Note: the PDK is modified. The flow below ran on ASAP7 with modified .lib files, in which the cells' delays, pin capacitances and power were randomly rescaled. The results are therefore not those of the original ASAP7. The other PDK files (.lef, .gds, wire RC) are unchanged.

--- src/rtl/pcm_channel_sequencer.sv ---
// Time-multiplexed PCM voice sequencer: per-channel 8/16-bit sample fetch with
// fractional pitch stepping, end-marker detection and optional looping.
module pcm_channel_sequencer #(
   parameter int unsigned CHANNELS = 8,
   parameter int unsigned ADDR_W   = 24
) (
   input  logic                CLK,
   input  logic                RES,
   input  logic                REG_WE,
   input  logic [3:0]          REG_CH,
   input  logic [3:0]          REG_SEL,
   input  logic [7:0]          REG_DATA,
   input  logic                SAMPLE_TICK,
   output logic                ROM_REQ,
   output logic [ADDR_W-1:0]   ROM_ADDR,
   input  logic                ROM_ACK,
   input  logic [7:0]          ROM_DATA,
   output logic                OUT_VALID,
   output logic [3:0]          OUT_CH,
   output logic [15:0]         OUT_SAMPLE,
   output logic [CHANNELS-1:0] ACTIVE,
   output logic                BUSY,
   output logic                OVERRUN
);

   localparam int unsigned CH_W = (CHANNELS > 1) ? $clog2(CHANNELS) : 1;

   typedef enum logic [2:0] {IDLE, SCAN, FETCH_LO, FETCH_HI, EMIT} state_t;

   state_t              state;
   logic [CH_W-1:0]     ch;
   logic [ADDR_W-1:0]   start_r [CHANNELS];
   logic [ADDR_W-1:0]   loop_r  [CHANNELS];
   logic [15:0]         pitch_r [CHANNELS];
   logic [1:0]          mode_r  [CHANNELS];
   logic [ADDR_W-1:0]   cur_r   [CHANNELS];
   logic [11:0]         frac_r  [CHANNELS];

   logic [ADDR_W-1:0]   w_cur;
   logic [11:0]         w_frac;
   logic [15:0]         w_pitch;
   logic [1:0]          w_mode;
   logic                w_active;
   logic                w_end;
   logic [7:0]          w_lo;
   logic                dirty;

   logic                wr_hit;
   logic [CH_W-1:0]     wr_ch;
   logic                key_hit;
   logic [16:0]         sum;
   logic [ADDR_W-1:0]   step;
   logic [15:0]         hi_word;

   assign wr_hit  = REG_WE && (5'(REG_CH) < 5'(CHANNELS));
   assign wr_ch   = REG_CH[CH_W-1:0];
   assign key_hit = wr_hit && (REG_SEL == 4'd9);
   assign sum     = 17'(w_frac) + 17'(w_pitch);
   assign step    = w_mode[0] ? ADDR_W'({sum[16:12], 1'b0}) : ADDR_W'(sum[16:12]);
   assign hi_word = {ROM_DATA, w_lo};

   // Replace one byte of an address register; bits above ADDR_W fall away.
   function automatic logic [ADDR_W-1:0] set_byte(input logic [ADDR_W-1:0] old,
                                                  input logic [1:0] idx,
                                                  input logic [7:0] d);
      logic [23:0] t;
      t = 24'(old);
      case (idx)
         2'd0:    t[7:0]   = d;
         2'd1:    t[15:8]  = d;
         default: t[23:16] = d;
      endcase
      return ADDR_W'(t);
   endfunction

   always_ff @(posedge CLK) begin
      if (RES) begin
         state      <= IDLE;
         ch         <= '0;
         ROM_REQ    <= 1'b0;
         ROM_ADDR   <= '0;
         OUT_VALID  <= 1'b0;
         OUT_CH     <= '0;
         OUT_SAMPLE <= '0;
         ACTIVE     <= '0;
         BUSY       <= 1'b0;
         OVERRUN    <= 1'b0;
         w_cur      <= '0;
         w_frac     <= '0;
         w_pitch    <= '0;
         w_mode     <= '0;
         w_active   <= 1'b0;
         w_end      <= 1'b0;
         w_lo       <= '0;
         dirty      <= 1'b0;
         for (int unsigned i = 0; i < CHANNELS; i++) begin
            start_r[i] <= '0;
            loop_r[i]  <= '0;
            pitch_r[i] <= '0;
            mode_r[i]  <= '0;
            cur_r[i]   <= '0;
            frac_r[i]  <= '0;
         end
      end else begin
         if (SAMPLE_TICK && BUSY)
            OVERRUN <= 1'b1;

         case (state)
            IDLE: begin
               OUT_VALID <= 1'b0;
               if (SAMPLE_TICK) begin
                  ch    <= '0;
                  BUSY  <= 1'b1;
                  state <= SCAN;
               end
            end
            SCAN: begin
               w_cur    <= cur_r[ch];
               w_frac   <= frac_r[ch];
               w_pitch  <= pitch_r[ch];
               w_mode   <= mode_r[ch];
               w_active <= ACTIVE[ch];
               w_end    <= 1'b0;
               // A key write landing in this very cycle must also block writeback.
               dirty    <= key_hit && (wr_ch == ch);
               if (ACTIVE[ch]) begin
                  ROM_REQ  <= 1'b1;
                  ROM_ADDR <= cur_r[ch];
                  state    <= FETCH_LO;
               end else begin
                  OUT_VALID  <= 1'b1;
                  OUT_CH     <= 4'(ch);
                  OUT_SAMPLE <= '0;
                  state      <= EMIT;
               end
            end
            FETCH_LO: begin
               if (ROM_ACK) begin
                  w_lo <= ROM_DATA;
                  if (w_mode[0]) begin
                     ROM_ADDR <= w_cur + ADDR_W'(1);
                     state    <= FETCH_HI;
                  end else begin
                     ROM_REQ    <= 1'b0;
                     OUT_VALID  <= 1'b1;
                     OUT_CH     <= 4'(ch);
                     w_end      <= (ROM_DATA == 8'h80);
                     OUT_SAMPLE <= (ROM_DATA == 8'h80) ? 16'h0000 : {ROM_DATA, 8'h00};
                     state      <= EMIT;
                  end
               end
            end
            FETCH_HI: begin
               if (ROM_ACK) begin
                  ROM_REQ    <= 1'b0;
                  OUT_VALID  <= 1'b1;
                  OUT_CH     <= 4'(ch);
                  w_end      <= (hi_word == 16'h8000);
                  OUT_SAMPLE <= (hi_word == 16'h8000) ? 16'h0000 : hi_word;
                  state      <= EMIT;
               end
            end
            EMIT: begin
               OUT_VALID <= 1'b0;
               if (!dirty && w_active) begin
                  if (w_end) begin
                     if (w_mode[1]) cur_r[ch] <= loop_r[ch];
                     else           ACTIVE[ch] <= 1'b0;
                  end else begin
                     cur_r[ch]  <= w_cur + step;
                     frac_r[ch] <= sum[11:0];
                  end
               end
               if (ch == CH_W'(CHANNELS - 1)) begin
                  BUSY  <= 1'b0;
                  state <= IDLE;
               end else begin
                  ch    <= ch + CH_W'(1);
                  state <= SCAN;
               end
            end
            default: state <= IDLE;
         endcase

         if (BUSY && state != SCAN && key_hit && wr_ch == ch)
            dirty <= 1'b1;

         // Host writes come last so they win over a same-cycle writeback.
         if (wr_hit) begin
            case (REG_SEL)
               4'd0, 4'd1, 4'd2: start_r[wr_ch] <= set_byte(start_r[wr_ch], REG_SEL[1:0], REG_DATA);
               4'd3: loop_r[wr_ch] <= set_byte(loop_r[wr_ch], 2'd0, REG_DATA);
               4'd4: loop_r[wr_ch] <= set_byte(loop_r[wr_ch], 2'd1, REG_DATA);
               4'd5: loop_r[wr_ch] <= set_byte(loop_r[wr_ch], 2'd2, REG_DATA);
               4'd6: pitch_r[wr_ch][7:0]  <= REG_DATA;
               4'd7: pitch_r[wr_ch][15:8] <= REG_DATA;
               4'd8: mode_r[wr_ch] <= REG_DATA[1:0];
               4'd9: begin
                  ACTIVE[wr_ch] <= REG_DATA[0];
                  if (REG_DATA[0]) begin
                     cur_r[wr_ch]  <= start_r[wr_ch];
                     frac_r[wr_ch] <= '0;
                  end
               end
               default: ;
            endcase
         end
      end
   end

endmodule
--- config.mk ---
export PLATFORM = asap7
export DESIGN_NAME = pcm_channel_sequencer
export DESIGN_NICKNAME = d
export VERILOG_FILES = /design/src/rtl/pcm_channel_sequencer.sv
export SDC_FILE = /design/constraint.sdc
export NUM_CORES = 2
export LEC_CHECK = 0
export BUFFER_PORTS_ARGS = -buffer_cell BUFx2_ASAP7_75t_R
export CAP_MARGIN = 20
export CORE_MARGIN = 1
export CORE_UTILIZATION = 57
export CORNER = TC
export DETAILED_ROUTE_END_ITERATION = 12
export PLACE_DENSITY = 0.78
export SKIP_LAST_GASP = 1
export SYNTH_ARGS = -nofsm -noshare
export SYNTH_HDL_FRONTEND = slang
export SYNTH_SLANG_ARGS = --single-unit
export TC_NLDM_LIB_FILES = /design/modified/asap7sc7p5t_AO_RVT_TT_nldm_211120.lib /design/modified/asap7sc7p5t_INVBUF_RVT_TT_nldm_220122.lib /design/modified/asap7sc7p5t_OA_RVT_TT_nldm_211120.lib /design/modified/asap7sc7p5t_SIMPLE_RVT_TT_nldm_211120.lib /design/modified/asap7sc7p5t_SEQ_RVT_TT_nldm_220123.lib
--- constraint.sdc ---
# times in ps, capacitances in fF
create_clock -name CLK -period 540 [get_ports CLK]
set_input_delay 81 -clock CLK [delete_from_list [all_inputs] [get_ports CLK]]
set_output_delay 81 -clock CLK [all_outputs]
set_load 1 [all_outputs]
--- asap7_excerpts/config.mk ---
# Excerpt of asap7/config.mk
# A value set with ?= is a default, which the design's own settings replace.
export DONT_USE_CELLS          = *x1p*_ASAP7* *xp*_ASAP7*
export DONT_USE_CELLS          += SDF* ICG*
export MIN_ROUTING_LAYER       ?= M2
export MIN_CLK_ROUTING_LAYER   ?= M4
export MAX_ROUTING_LAYER       ?= M7
--- asap7_excerpts/tech.lef ---
# Excerpt of asap7/lef/asap7_tech_1x_201209.lef
LAYER M1
  TYPE ROUTING ;
  DIRECTION VERTICAL ;
  PITCH 0.036 ;
  WIDTH 0.018 ;
END M1
LAYER M2
  TYPE ROUTING ;
  DIRECTION HORIZONTAL ;
  WIDTH 0.018 ;
  PITCH 0.045 0.036 ;
END M2
LAYER M3
  TYPE ROUTING ;
  DIRECTION VERTICAL ;
  PITCH 0.036 ;
  WIDTH 0.018 ;
END M3
LAYER M4
  TYPE ROUTING ;
  DIRECTION HORIZONTAL ;
  PITCH 0.048 ;
  WIDTH 0.024 ;
END M4
LAYER M5
  TYPE ROUTING ;
  DIRECTION VERTICAL ;
  PITCH 0.048 ;
  WIDTH 0.024 ;
END M5
LAYER M6
  TYPE ROUTING ;
  DIRECTION HORIZONTAL ;
  PITCH 0.064 ;
  WIDTH 0.032 ;
END M6
LAYER M7
  TYPE ROUTING ;
  DIRECTION VERTICAL ;
  PITCH 0.064 ;
  WIDTH 0.032 ;
  TYPE ROUTING ;
  DIRECTION VERTICAL ;
END M7
# Excerpt of asap7/lef/asap7sc7p5t_28_R_1x_220121a.lef
SITE asap7sc7p5t
  CLASS CORE ;
  SIZE 0.054 BY 0.270 ;
END asap7sc7p5t
--- asap7_excerpts/setRC.tcl ---
# Excerpt of asap7/setRC.tcl
# Resistance in kohm and capacitance in fF, per um of wire. Final timing uses extracted values instead.
set_layer_rc -layer M2 -resistance 4.62311E-02 -capacitance 1.84542E-01
set_layer_rc -layer M3 -resistance 3.63251E-02 -capacitance 1.53955E-01
set_layer_rc -layer M4 -resistance 2.03083E-02 -capacitance 1.89434E-01
set_layer_rc -layer M5 -resistance 1.93005E-02 -capacitance 1.71593E-01
set_layer_rc -layer M6 -resistance 1.18619E-02 -capacitance 1.76146E-01
set_layer_rc -layer M7 -resistance 1.25311E-02 -capacitance 1.47030E-01
set_wire_rc -signal -resistance 3.23151E-02 -capacitance 1.73323E-01
set_wire_rc -clock -resistance 5.13971E-02 -capacitance 1.44549E-01
--- asap7_excerpts/modified/cells.lib ---
/* Modified .lib (not the original ASAP7 values) */
/* Excerpt of the modified library that the flow read. Cells: for some kinds of gate, the type with
   the most total area after synthesis. Some cells of the worst setup path after layout are
   included. Some of that path's arcs have their delay table, with only the index points near the
   path's slews and loads. Where several tables fit an arc's edges, the slowest sets its delay;
   tables that set no delay on this path are left out. Further tables are examples, with their first
   few index points only. All files have the units and conditions of the first. Everything else is
   left out. */
/* /design/modified/asap7sc7p5t_AO_RVT_TT_nldm_211120.lib (modified) */
library (asap7sc7p5t_AO_RVT_TT_nldm_211120) {
  delay_model : table_lookup;
  capacitive_load_unit (1,ff);
  leakage_power_unit : "1pW";
  time_unit : "1ps";
  voltage_unit : "1V";
  nom_voltage : 0.7;
  lu_table_template (delay_template_7x7_x1) {
    variable_1 : input_net_transition;
    variable_2 : total_output_net_capacitance;
  }
  cell (AO21x1_ASAP7_75t_R) {
    area : 0.08748;
    leakage_power () {
      value : 173.506;
    }
    pin (Y) {
      direction : output;
      function : "(A1 * A2) + (B)";
      max_capacitance : 46.08;
    }
    pin (A1) {
      direction : input;
      capacitance : 0.467061;
    }
    pin (A2) {
      direction : input;
      capacitance : 0.478817;
    }
    pin (B) {
      direction : input;
      capacitance : 0.479419;
    }
  }
  cell (AO221x2_ASAP7_75t_R) {
    area : 0.16038;
    pin (Y) {
      direction : output;
      function : "(A1 * A2) + (B1 * B2) + (C)";
      max_capacitance : 92.16;
      timing () {
        related_pin : "A1";
        timing_sense : positive_unate;
        timing_type : combinational;
        when : "(A2 * B1 * !B2 * !C)";
        cell_fall (delay_template_7x7_x1) {
          index_1 ("5, 10, 20");
          index_2 ("2.88, 5.76, 11.52");
          values ( \
            "46.2705, 53.9491, 66.8545", \
            "47.7075, 55.4307, 68.3425", \
            "50.1488, 57.893, 70.8049" \
          );
        }
      }
    }
    pin (A1) {
      direction : input;
      capacitance : 0.395934;
    }
    pin (A2) {
      direction : input;
      capacitance : 0.367193;
    }
    pin (B1) {
      direction : input;
      capacitance : 0.43475;
    }
    pin (B2) {
      direction : input;
      capacitance : 0.407161;
    }
    pin (C) {
      direction : input;
      capacitance : 0.404278;
    }
  }
}
/* /design/modified/asap7sc7p5t_INVBUF_RVT_TT_nldm_220122.lib (modified) */
library (asap7sc7p5t_INVBUF_RVT_TT_nldm_211120) {
  lu_table_template (delay_template_7x7_x1) {
    variable_1 : input_net_transition;
    variable_2 : total_output_net_capacitance;
  }
  power_lut_template (power_template_7x7_x1) {
    variable_1 : input_transition_time;
    variable_2 : total_output_net_capacitance;
  }
  cell (BUFx2_ASAP7_75t_R) {
    area : 0.0729;
    leakage_power () {
      value : 188.268;
    }
    pin (Y) {
      direction : output;
      function : "A";
      max_capacitance : 92.16;
      internal_power () {
        related_pin : "A";
        rise_power (power_template_7x7_x1) {
          index_1 ("5, 10");
          index_2 ("1.44, 2.88, 5.76");
          values ( \
            "0.248524, 0.260409, 0.271141", \
            "0.243312, 0.25421, 0.266363" \
          );
        }
      }
    }
    pin (A) {
      direction : input;
      capacitance : 0.491537;
    }
  }
  cell (BUFx6f_ASAP7_75t_R) {
    area : 0.1458;
    pin (Y) {
      direction : output;
      function : "A";
      max_capacitance : 184.32;
      timing () {
        related_pin : "A";
        timing_sense : positive_unate;
        timing_type : combinational;
        cell_fall (delay_template_7x7_x1) {
          index_1 ("10, 20, 40, 80");
          index_2 ("5.76, 11.52, 23.04");
          values ( \
            "16.547, 19.674, 25.2528", \
            "19.4875, 22.6148, 28.1803", \
            "24.5699, 27.8058, 33.417", \
            "31.634, 35.005, 40.7615" \
          );
        }
      }
    }
    pin (A) {
      direction : input;
      capacitance : 1.10664;
    }
  }
  cell (INVx1_ASAP7_75t_R) {
    area : 0.04374;
    leakage_power () {
      value : 79.8077;
    }
    pin (Y) {
      direction : output;
      function : "!A";
      max_capacitance : 46.08;
      timing () {
        related_pin : "A";
        timing_sense : negative_unate;
        timing_type : combinational;
        cell_rise (delay_template_7x7_x1) {
          index_1 ("5, 10");
          index_2 ("0.72, 1.44");
          values ( \
            "4.55872, 6.49523", \
            "5.74158, 7.66649" \
          );
        }
      }
    }
    pin (A) {
      direction : input;
      capacitance : 0.663323;
    }
  }
}
/* /design/modified/asap7sc7p5t_OA_RVT_TT_nldm_211120.lib (modified) */
library (asap7sc7p5t_OA_RVT_TT_nldm_211120) {
  lu_table_template (delay_template_7x7_x1) {
    variable_1 : input_net_transition;
    variable_2 : total_output_net_capacitance;
  }
  power_lut_template (power_template_7x7_x1) {
    variable_1 : input_transition_time;
    variable_2 : total_output_net_capacitance;
  }
  cell (OA21x2_ASAP7_75t_R) {
    area : 0.10206;
    pin (Y) {
      direction : output;
      function : "(A1 * B) + (A2 * B)";
      max_capacitance : 92.16;
      timing () {
        related_pin : "A1";
        timing_sense : positive_unate;
        timing_type : combinational;
        cell_fall (delay_template_7x7_x1) {
          index_1 ("5, 10, 20");
          index_2 ("1.44, 2.88, 5.76");
          values ( \
            "17.6557, 20.2357, 24.4803", \
            "18.5864, 21.1593, 25.4102", \
            "20.4539, 23.0237, 27.2772" \
          );
        }
      }
    }
    pin (A1) {
      direction : input;
      capacitance : 0.587965;
    }
    pin (A2) {
      direction : input;
      capacitance : 0.619984;
    }
    pin (B) {
      direction : input;
      capacitance : 0.607013;
    }
  }
  cell (OAI21x1_ASAP7_75t_R) {
    area : 0.11664;
    leakage_power () {
      value : 295.579;
    }
    pin (Y) {
      direction : output;
      function : "(!A1 * !A2) + (!B)";
      max_capacitance : 46.08;
      internal_power () {
        related_pin : "B";
        when : "(!A1 * A2)";
        rise_power (power_template_7x7_x1) {
          index_1 ("5, 10");
          index_2 ("0.72, 1.44");
          values ( \
            "0.380818, 0.384908", \
            "0.369725, 0.377133" \
          );
        }
      }
    }
    pin (A1) {
      direction : input;
      capacitance : 1.17914;
    }
    pin (A2) {
      direction : input;
      capacitance : 1.00965;
    }
    pin (B) {
      direction : input;
      capacitance : 1.32573;
    }
  }
}
/* /design/modified/asap7sc7p5t_SIMPLE_RVT_TT_nldm_211120.lib (modified) */
library (asap7sc7p5t_SIMPLE_RVT_TT_nldm_211120) {
  lu_table_template (delay_template_7x7_x1) {
    variable_1 : input_net_transition;
    variable_2 : total_output_net_capacitance;
  }
  cell (AND2x2_ASAP7_75t_R) {
    area : 0.08748;
    leakage_power () {
      value : 182.739;
    }
    pin (Y) {
      direction : output;
      function : "(A * B)";
      max_capacitance : 92.16;
    }
    pin (A) {
      direction : input;
      capacitance : 0.439827;
    }
    pin (B) {
      direction : input;
      capacitance : 0.478953;
    }
  }
  cell (AND4x1_ASAP7_75t_R) {
    area : 0.10206;
    pin (Y) {
      direction : output;
      function : "(A * B * C * D)";
      max_capacitance : 46.08;
      timing () {
        related_pin : "C";
        timing_sense : positive_unate;
        timing_type : combinational;
        cell_fall (delay_template_7x7_x1) {
          index_1 ("10, 20, 40");
          index_2 ("0.72, 1.44, 2.88");
          values ( \
            "14.8779, 17.2261, 21.4561", \
            "17.8859, 20.2145, 24.4586", \
            "22.7013, 25.1084, 29.4205" \
          );
        }
      }
    }
    pin (A) {
      direction : input;
      capacitance : 0.541104;
    }
    pin (B) {
      direction : input;
      capacitance : 0.502794;
    }
    pin (C) {
      direction : input;
      capacitance : 0.499867;
    }
    pin (D) {
      direction : input;
      capacitance : 0.516679;
    }
  }
  cell (FAx1_ASAP7_75t_R) {
    area : 0.20412;
    pin (CON) {
      direction : output;
      function : "(!A * !B) + (!A * !CI) + (!B * !CI)";
      max_capacitance : 46.08;
      timing () {
        related_pin : "CI";
        timing_sense : negative_unate;
        timing_type : combinational;
        when : "(A * !B)";
        cell_fall (delay_template_7x7_x1) {
          index_1 ("20, 40");
          index_2 ("0.72, 1.44");
          values ( \
            "16.6191, 20.4152", \
            "21.5086, 26.1174" \
          );
        }
      }
    }
    pin (SN) {
      direction : output;
      function : "(A * B * !CI) + (A * !B * CI) + (!A * B * CI) + (!A * !B * !CI)";
      max_capacitance : 46.08;
    }
    pin (A) {
      direction : input;
      capacitance : 1.71734;
    }
    pin (B) {
      direction : input;
      capacitance : 1.87691;
    }
    pin (CI) {
      direction : input;
      capacitance : 1.40479;
    }
  }
  cell (MAJx2_ASAP7_75t_R) {
    area : 0.13122;
    leakage_power () {
      value : 234.003;
    }
    pin (Y) {
      direction : output;
      function : "(A * B) + (A * C) + (B * C)";
      max_capacitance : 92.16;
    }
    pin (A) {
      direction : input;
      capacitance : 0.561761;
    }
    pin (B) {
      direction : input;
      capacitance : 1.06005;
    }
    pin (C) {
      direction : input;
      capacitance : 0.901469;
    }
  }
  cell (NAND2x1_ASAP7_75t_R) {
    area : 0.08748;
    leakage_power () {
      value : 93.9726;
    }
    pin (Y) {
      direction : output;
      function : "(!A) + (!B)";
      max_capacitance : 46.08;
      timing () {
        related_pin : "A";
        timing_sense : negative_unate;
        timing_type : combinational;
        cell_rise (delay_template_7x7_x1) {
          index_1 ("5, 10");
          index_2 ("0.72, 1.44");
          values ( \
            "12.0374, 15.4759", \
            "14.0273, 17.5786" \
          );
        }
      }
    }
    pin (A) {
      direction : input;
      capacitance : 1.04959;
    }
    pin (B) {
      direction : input;
      capacitance : 1.04975;
    }
  }
  cell (NOR2x1_ASAP7_75t_R) {
    area : 0.08748;
    leakage_power () {
      value : 150.996;
    }
    pin (Y) {
      direction : output;
      function : "(!A * !B)";
      max_capacitance : 46.08;
      timing () {
        related_pin : "B";
        timing_sense : negative_unate;
        timing_type : combinational;
        cell_rise (delay_template_7x7_x1) {
          index_1 ("10, 20, 40, 80");
          index_2 ("1.44, 2.88");
          values ( \
            "14.3842, 20.7608", \
            "17.8825, 24.434", \
            "23.0677, 31.4825", \
            "29.7845, 41.0199" \
          );
        }
      }
    }
    pin (A) {
      direction : input;
      capacitance : 1.04141;
    }
    pin (B) {
      direction : input;
      capacitance : 1.05787;
    }
  }
  cell (OR3x1_ASAP7_75t_R) {
    area : 0.08748;
    leakage_power () {
      value : 119.532;
    }
    pin (Y) {
      direction : output;
      function : "(A) + (B) + (C)";
      max_capacitance : 46.08;
    }
    pin (A) {
      direction : input;
      capacitance : 0.485037;
    }
    pin (B) {
      direction : input;
      capacitance : 0.453511;
    }
    pin (C) {
      direction : input;
      capacitance : 0.453745;
    }
  }
  cell (OR4x1_ASAP7_75t_R) {
    area : 0.10206;
    pin (Y) {
      direction : output;
      function : "(A) + (B) + (C) + (D)";
      max_capacitance : 46.08;
      timing () {
        related_pin : "B";
        timing_sense : positive_unate;
        timing_type : combinational;
        cell_fall (delay_template_7x7_x1) {
          index_1 ("5, 10");
          index_2 ("0.72, 1.44");
          values ( \
            "39.8321, 44.5513", \
            "41.012, 45.7434" \
          );
        }
      }
    }
    pin (A) {
      direction : input;
      capacitance : 0.488864;
    }
    pin (B) {
      direction : input;
      capacitance : 0.452521;
    }
    pin (C) {
      direction : input;
      capacitance : 0.449177;
    }
    pin (D) {
      direction : input;
      capacitance : 0.46513;
    }
  }
  cell (TIELOx1_ASAP7_75t_R) {
    area : 0.04374;
    leakage_power () {
      value : 2.94695;
    }
    pin (L) {
      direction : output;
      function : "0";
    }
  }
  cell (XNOR2x2_ASAP7_75t_R) {
    area : 0.16038;
    leakage_power () {
      value : 371.363;
    }
    pin (Y) {
      direction : output;
      function : "(A * B) + (!A * !B)";
      max_capacitance : 92.16;
      timing () {
        related_pin : "A";
        timing_sense : positive_unate;
        timing_type : combinational;
        when : "B";
        cell_rise (delay_template_7x7_x1) {
          index_1 ("5, 10, 20");
          index_2 ("1.44, 2.88");
          values ( \
            "18.5456, 21.6754", \
            "19.5234, 22.6529", \
            "21.4274, 24.5464" \
          );
        }
      }
    }
    pin (A) {
      direction : input;
      capacitance : 0.982382;
    }
    pin (B) {
      direction : input;
      capacitance : 0.949751;
    }
  }
}
/* /design/modified/asap7sc7p5t_SEQ_RVT_TT_nldm_220123.lib (modified) */
library (asap7sc7p5t_SEQ_RVT_TT_nldm_220123) {
  lu_table_template (delay_template_7x7) {
    variable_1 : input_net_transition;
    variable_2 : total_output_net_capacitance;
  }
  power_lut_template (passive_power_template_7x1) {
    variable_1 : input_transition_time;
  }
  cell (DFFHQNx1_ASAP7_75t_R) {
    area : 0.2916;
    leakage_power () {
      value : 385.958;
    }
    pin (QN) {
      direction : output;
      function : "IQN";
      max_capacitance : 46.08;
      timing () {
        related_pin : "CLK";
        timing_sense : non_unate;
        timing_type : rising_edge;
        cell_fall (delay_template_7x7) {
          index_1 ("10, 20");
          index_2 ("1.44, 2.88");
          values ( \
            "63.8871, 74.0334", \
            "67.8801, 78.0242" \
          );
        }
      }
    }
    pin (CLK) {
      direction : input;
      capacitance : 0.560188;
      internal_power () {
        when : "(!D * !QN)";
        fall_power (passive_power_template_7x1) {
          index_1 ("5, 10, 20");
          values ( \
            "0.510715, 0.50766, 0.50241" \
          );
        }
      }
    }
    pin (D) {
      direction : input;
      capacitance : 0.65941;
    }
    ff (IQN,IQNN) {
      clocked_on : "CLK";
      next_state : "!D";
    }
  }
}
Results with the modified .lib:
# Yosys cells after proc, flatten, opt, wreduce, memory -nomap -nowiden
# Memory sizes are Yosys's and may differ from the RTL's. A register that Yosys moved wholly into a read port is not among the register bits.
# Cells that the tools add are included.
# classes
addsub	4
reduce_logical	42
n_div	0
n_mul	0
n_mux	153
n_eq_ne	31
bitwise_logic	9
magnitude_cmp	5
n_shift	0
# ops
cell	count
$mux 8	25
$mux 24	8
$mux 16	7
$reduce_or 24->1	4
$mux 1	71
$mux 3	20
$pmux 16 s3	1
$pmux 24 s2	1
$add 24x1->24 const B	1
$add 24x6->24	1
$mux 12	2
$reduce_or 12->1	2
$ne 2x2->1 const B	9
$add 12x16->17	1
$eq 16x16->1 const B	1
$eq 4x3->1 const B	4
$mux 4	4
$reduce_or 16->1	1
$pmux 3 s5	1
$reduce_and 5->1	3
$pmux 4 s3	1
$logic_and 1x1->1	10
$reduce_and 3->1	3
$and 8x8->8	1
37 further kinds	62
# totals
register_bits	97
output_inout_bits	56
input_bits	29
latchBits	0
mem_bits_rw	816
mem_bits_ro	0
mem_count	6
# mem_list
name	depth	width	read_ports	rd_ports_with_merged_regs	write_ports	line	source
cur_r	8	24	1	1	8	36	logic [ADDR_W-1:0] cur_r [CHANNELS];
loop_r	8	24	1	1	8	33	logic [ADDR_W-1:0] loop_r [CHANNELS];
start_r	8	24	1	0	8	32	logic [ADDR_W-1:0] start_r [CHANNELS];
pitch_r	8	16	1	1	8	34	logic [15:0] pitch_r [CHANNELS];
frac_r	8	12	1	1	8	37	logic [11:0] frac_r [CHANNELS];
mode_r	8	2	1	1	8	35	logic [1:0] mode_r [CHANNELS];

# Logic depth before layout (Yosys ltp)
# depth
ltp_word	14
ltp_mapped	17

# Worst setup path before layout
# OpenSTA, ideal clock, no wires.
# synth_path
path_type	flip-flop to flip-flop
from	register w_pitch[0], read port of pitch_r
to	memory cur_r[4][10]
required_ps	523.6
setup_slack_ps	-34.3
synth_period_minus_slack_ps	574.3
arrival_time_ps	557.9
setup_ps	16.4
n_path_buf	3
stages_incl_launch_ff	17
path_cell_list	DFFHQNx1 -> NOR2x1 -> FAx1 -> MAJx2 -> OA211x2 -> OR3x1 -> AO211x2 -> AND4x1 -> OR4x1 -> OR3x1 -> AO221x1 -> BUFx6f -> BUFx12f -> AOI22x1 -> AO21x1 -> AO221x1 -> BUFx2
# synth_lines
item	line	source
start: declaration	41	logic [15:0] w_pitch;
end: declaration	36	

# Cells and area after synthesis, for the excerpt's cell types
# synth_cells_by_type
cell_type	count	area_um2
DFFHQNx1	945	275.562
OAI21x1	554	64.619
OA21x2	507	51.744
BUFx2	660	48.114
OR3x1	489	42.778
NAND2x1	316	27.644
AO21x1	265	23.182
NOR2x1	190	16.621
INVx1	374	16.359
AND2x2	135	11.810
XNOR2x2	26	4.170
AND4x1	36	3.674
OR4x1	30	3.062
MAJx2	8	1.050
BUFx6f	3	0.437
FAx1	1	0.204
TIELOx1	1	0.044
other types (30)	1009	130.710
all cells	5549	721.783

# Worst setup path after layout, arc by arc
# Extracted parasitics: loads include the wires, and delays are computed at the effective capacitance, not at the whole load.
# layout_path_start
path_type	flip-flop to flip-flop
launch_clk_at_ps	88.6
# layout_path_arcs
cell_type	pins	edges	input_wire_delay_ps	input_slew_ps	fanout	load_cap_fF	arc_delay_ps
DFFHQNx1	CLK->QN	rise->fall	0.0	16.4	2	1.78	68.8
NOR2x1	B->Y	fall->rise	0.1	33.8	1	1.57	22.1
FAx1	CI->CON	rise->fall	0.1	27.2	2	1.41	22.3
MAJx2	A->Y	fall->fall	0.1	28.3	2	1.39	28.9
OA211x2	A2->Y	fall->fall	0.1	10.8	2	1.63	24.8
OR3x1	C->Y	fall->fall	0.2	12.0	3	2.65	43.9
AO211x2	A2->Y	fall->fall	0.5	29.8	3	2.58	37.3
AND4x1	C->Y	fall->fall	0.1	17.8	1	0.60	16.8
OR4x1	B->Y	fall->fall	0.0	7.6	2	1.33	44.4
OR3x1	C->Y	fall->fall	0.1	21.4	1	0.75	36.6
AO221x2	A1->Y	fall->fall	0.1	14.0	3	4.38	52.2
BUFx6f	A->Y	fall->fall	0.8	30.7	5	6.12	21.5
OA21x2	A1->Y	fall->fall	1.9	12.6	1	0.57	17.5
AO32x2	B2->Y	fall->fall	0.0	6.8	8	5.80	54.5
AO222x2	B2->Y	fall->fall	0.4	35.7	1	0.85	56.6
# layout_capture
arrival_time_ps	641.7
required_ps	618.1
setup_slack_ps	-23.5

Results with the modified .lib:
==> reports/summary.txt <==
Status = finished with violations
Failing checks = negative setup slack
Longest Clk Path Bufs = 3
Row count = 131
Final net count = 5,286
Yosys warnings = 1
Avg WL per Cell = 3.27 µm
Hold-fix buffers, CTS = 0
Crit-path max cell delay = 69 ps
First-pass GRT wire length = 26,800 µm
Fill cells = 6,073
Sequential element share of the synthesized area = 38.2%
Max rail drop VDD = 3.75 mV
Yosys cell types = 47
Minimum clock period = 564 ps
Maxcap violations = 0
Drc violations = 0
Grt ovf = 0
Crit path cell chain = NOR2x1, FAx1, MAJx2, OA211x2, OR3x1, AO211x2, AND4x1, OR4x1, OR3x1, AO221x2, BUFx6f, OA21x2, AO32x2, AO222x2
Fraction of layout cells with a size suffix above 1 = 30.9%
RSZ-0062 raised after global routing = true
Rel. slew slack = 9.65%
M3 wire len = 8600 µm
Startpoint Class = flop
Crit-path leading delay family = compound AO/OA/AOI/OAI gates
Number of I/O pins = 85
Cell Count, Final, Fillers Out = 5,628
Yosys reg bits = 945
GP Congestion = 0.621
Syn Inst Count = 5,549
Port Buffers = 83
Slack of the critical path = -23.5 ps
DPL Wire Length = 11,800 µm
Die height = 37.6 µm
Root buffer cell = BUFx8
Via count = 53,521
H-Tree Level Count = 2
Largest family of logic cells by synthesized area = compound AO/OA/AOI/OAI gates
Critical path capture point type = flop
Place WS = -16.7 ps
Total power = 4.75 mW
Adder-Cell Fraction of Synth Area = 0.174%
Crit path max fanout = 8
Area leader, netlist = DFFHQNx1
Final ANT Viol Nets = 0
Die X = 37.6 µm
Crit Path Category = flop to flop
CP most frequent cell = OR3x1
Syn Nets = 5,579
CTS tree = built
Buf/Inv on CP = 1
Setup-failing EPs final = 73
XOR/XNOR Fraction of Synth Area = 1.03%
Hold Crit Class = input pin to flop
Num Clock Sinks = 945
Leakage power = 1280 nW
Yosys top cell area share = 38.2%
Period utilisation layout = 104%
M4 wire len = 3350 µm
FMAX = 1.77 GHz
Layout area overhead = 2.21%
Final Hold Slack = 12.9 ps
Worst-path clk slew = 16 ps
Post-Syn Area = 722 µm²
Synth area leaders = DFFHQNx1, OAI21x1, OA21x2
Ant. Diodes = 0
WL M2 = 6070 µm
Largest net degree at the start of global routing = 147
Syn Area/Cell = 0.130 µm²
Dpl cell area = 709 µm²
GRT Total Usage = 15.1%
Die area = 1410 µm²
Vias in the first global route = 44,921
Simple-Gate Fraction of Synth Area = 17.1%
Drt via density = 9.51
Final wirelength = 18,400 µm
Highest layer used for signal routing = M6
Worst Path Arrival = 642 ps
CTS buffer count = 55
Core footprint = 1260 µm²
Fin. max-slew vios = 0
Post-route cell area = 738 µm²
Worst path slowest cell = DFFHQNx1
Compound-gate portion of the synthesized area = 34.4%
Worst Tran Pin Value = 289 ps
Clock Latency Late Sink = 94 ps
Hold Vio Cnt, Final = 0
Router iterations before antenna repair = 5
Clock skew = 15.0 ps
Worst Path Required = 618 ps
Placed cell count = 5,510
Drt initial violations = 1,377
Initial core utilization = 57.4%
Pwr dens = 6430 nW/µm²
-- flip-flops by register name, indices dropped and copies added (netlist names), 8 cells and up, named ones only --
signal / count
ACTIVE: 8
OUT_SAMPLE: 16
ROM_ADDR: 24
cur_r: 192
frac_r: 96
loop_r: 192
mode_r: 16
pitch_r: 128
start_r: 192
w_cur: 24
w_frac: 12
w_lo: 8
w_pitch: 16
-- where the power goes --
group / internal (mW) / switching (mW) / leakage (nW)
sequential: 1.89 / 0.0319 / 349
combinational: 0.285 / 0.357 / 875
clock: 1.32 / 0.852 / 53.4
total: 3.50 / 1.24 / 1280
-- per-layer routing --
metal,track usage [%],up-vias
M1,-,18988
M2,36.6,29174
M3,29.8,4980
M4,5.45,365
M5,2.08,14
M6,0,0
M7,0,-
-- layout make-up --
type	count	area, µm²	share of cell area (%)
timing repair buffer	323	29.7	4.03
tie	1	0.0437	0.00593
tap	328	9.56	1.30
clock buffer	76	22.7	3.08
sequential	945	276	37.4
clock inverter	25	3.22	0.437
inverter	374	16.4	2.22
multi-input combinational	3556	380	51.6
-- final timing paths --
kind         depth (start not counted)  slack [ps]           end    startpoint
max reg2reg                         14         -24  cur_r[2][22]     w_frac[0]
min reg2reg                          2          66  cur_r[4][16]  cur_r[4][16]
max                                 14         -24  cur_r[2][22]     w_frac[0]
min                                  2          13       w_lo[6]   ROM_DATA[6]
-- kinds of logic (layout without fill, tap and decap cells) --
kind of cell / after synthesis / in the layout
AOI/OAI and AO/OA: 2113 / 2113
other: 1 / 1
and+or+nand+nor: 1388 / 1388
DFF: 945 / 945
xor gates and xnor gates: 46 / 46
buffers and inverters: 1047 / 798
adders and majority gates: 9 / 9
-- synthesized netlist by cell type (all sizes together) --
cell type	n
AND2	135
AND3	124
AND4	36
AND5	4
AO21	265
AO211	7
AO22	2
AO221	93
AO222	45
AO31	7
AO32	58
AOI21	38
AOI211	36
AOI22	10
AOI221	6
BUF	673
DFFHQN	945
FA	1
INV	374
MAJ	8
NAND2	316
NAND3	3
NOR2	190
NOR3	3
OA21	507
OA211	290
OA22	67
OA222	22
OA31	11
OA33	2
OAI21	554
OAI22	93
OR2	53
OR3	489
OR4	31
OR5	4
TIELO	1
XNOR2	30
XOR2	16
-- stage by stage --
stage | utilization, % | setup TNS [ps]
floorplan | - | -978
global placement | 56.4 | -224
detailed placement | 56.5 | -320
CTS | 58.5 | -466
global route | 58.7 | -1211
finish | 58.7 | -778
-- layout by cell type (no fill, tap or decap), types with 10 or more instances in the layout --
cell type	n
AO32x1	56
INVx1	374
OA222x2	22
AND2x2	135
BUFx6f	37
AND4x1	36
NOR2x1	190
AO21x1	261
OA22x2	67
OR3x1	488
OA31x2	11
BUFx2	84
OA21x2	507
OR4x1	30
AOI211x1	36
OAI22x1	93
AO221x1	92
OAI21x1	554
BUFx16f	51
AO222x2	45
AOI21x1	38
OR2x2	53
XOR2x2	16
DFFHQNx1	938
AND3x1	124
AOI22x1	10
INVx3	14
BUFx3	204
OA211x2	290
NAND2x1	316
XNOR2x2	26
-- repair_timing --
item | 4_1_cts | 5_1_grt
setup buffers | 2 | 11
resized for setup | 3 | 6
cloned | 0 | 2
pin swaps | 20 | 23
endpoints found under the setup margin | 77 | 104
Power figures use the tool's default switching activity.
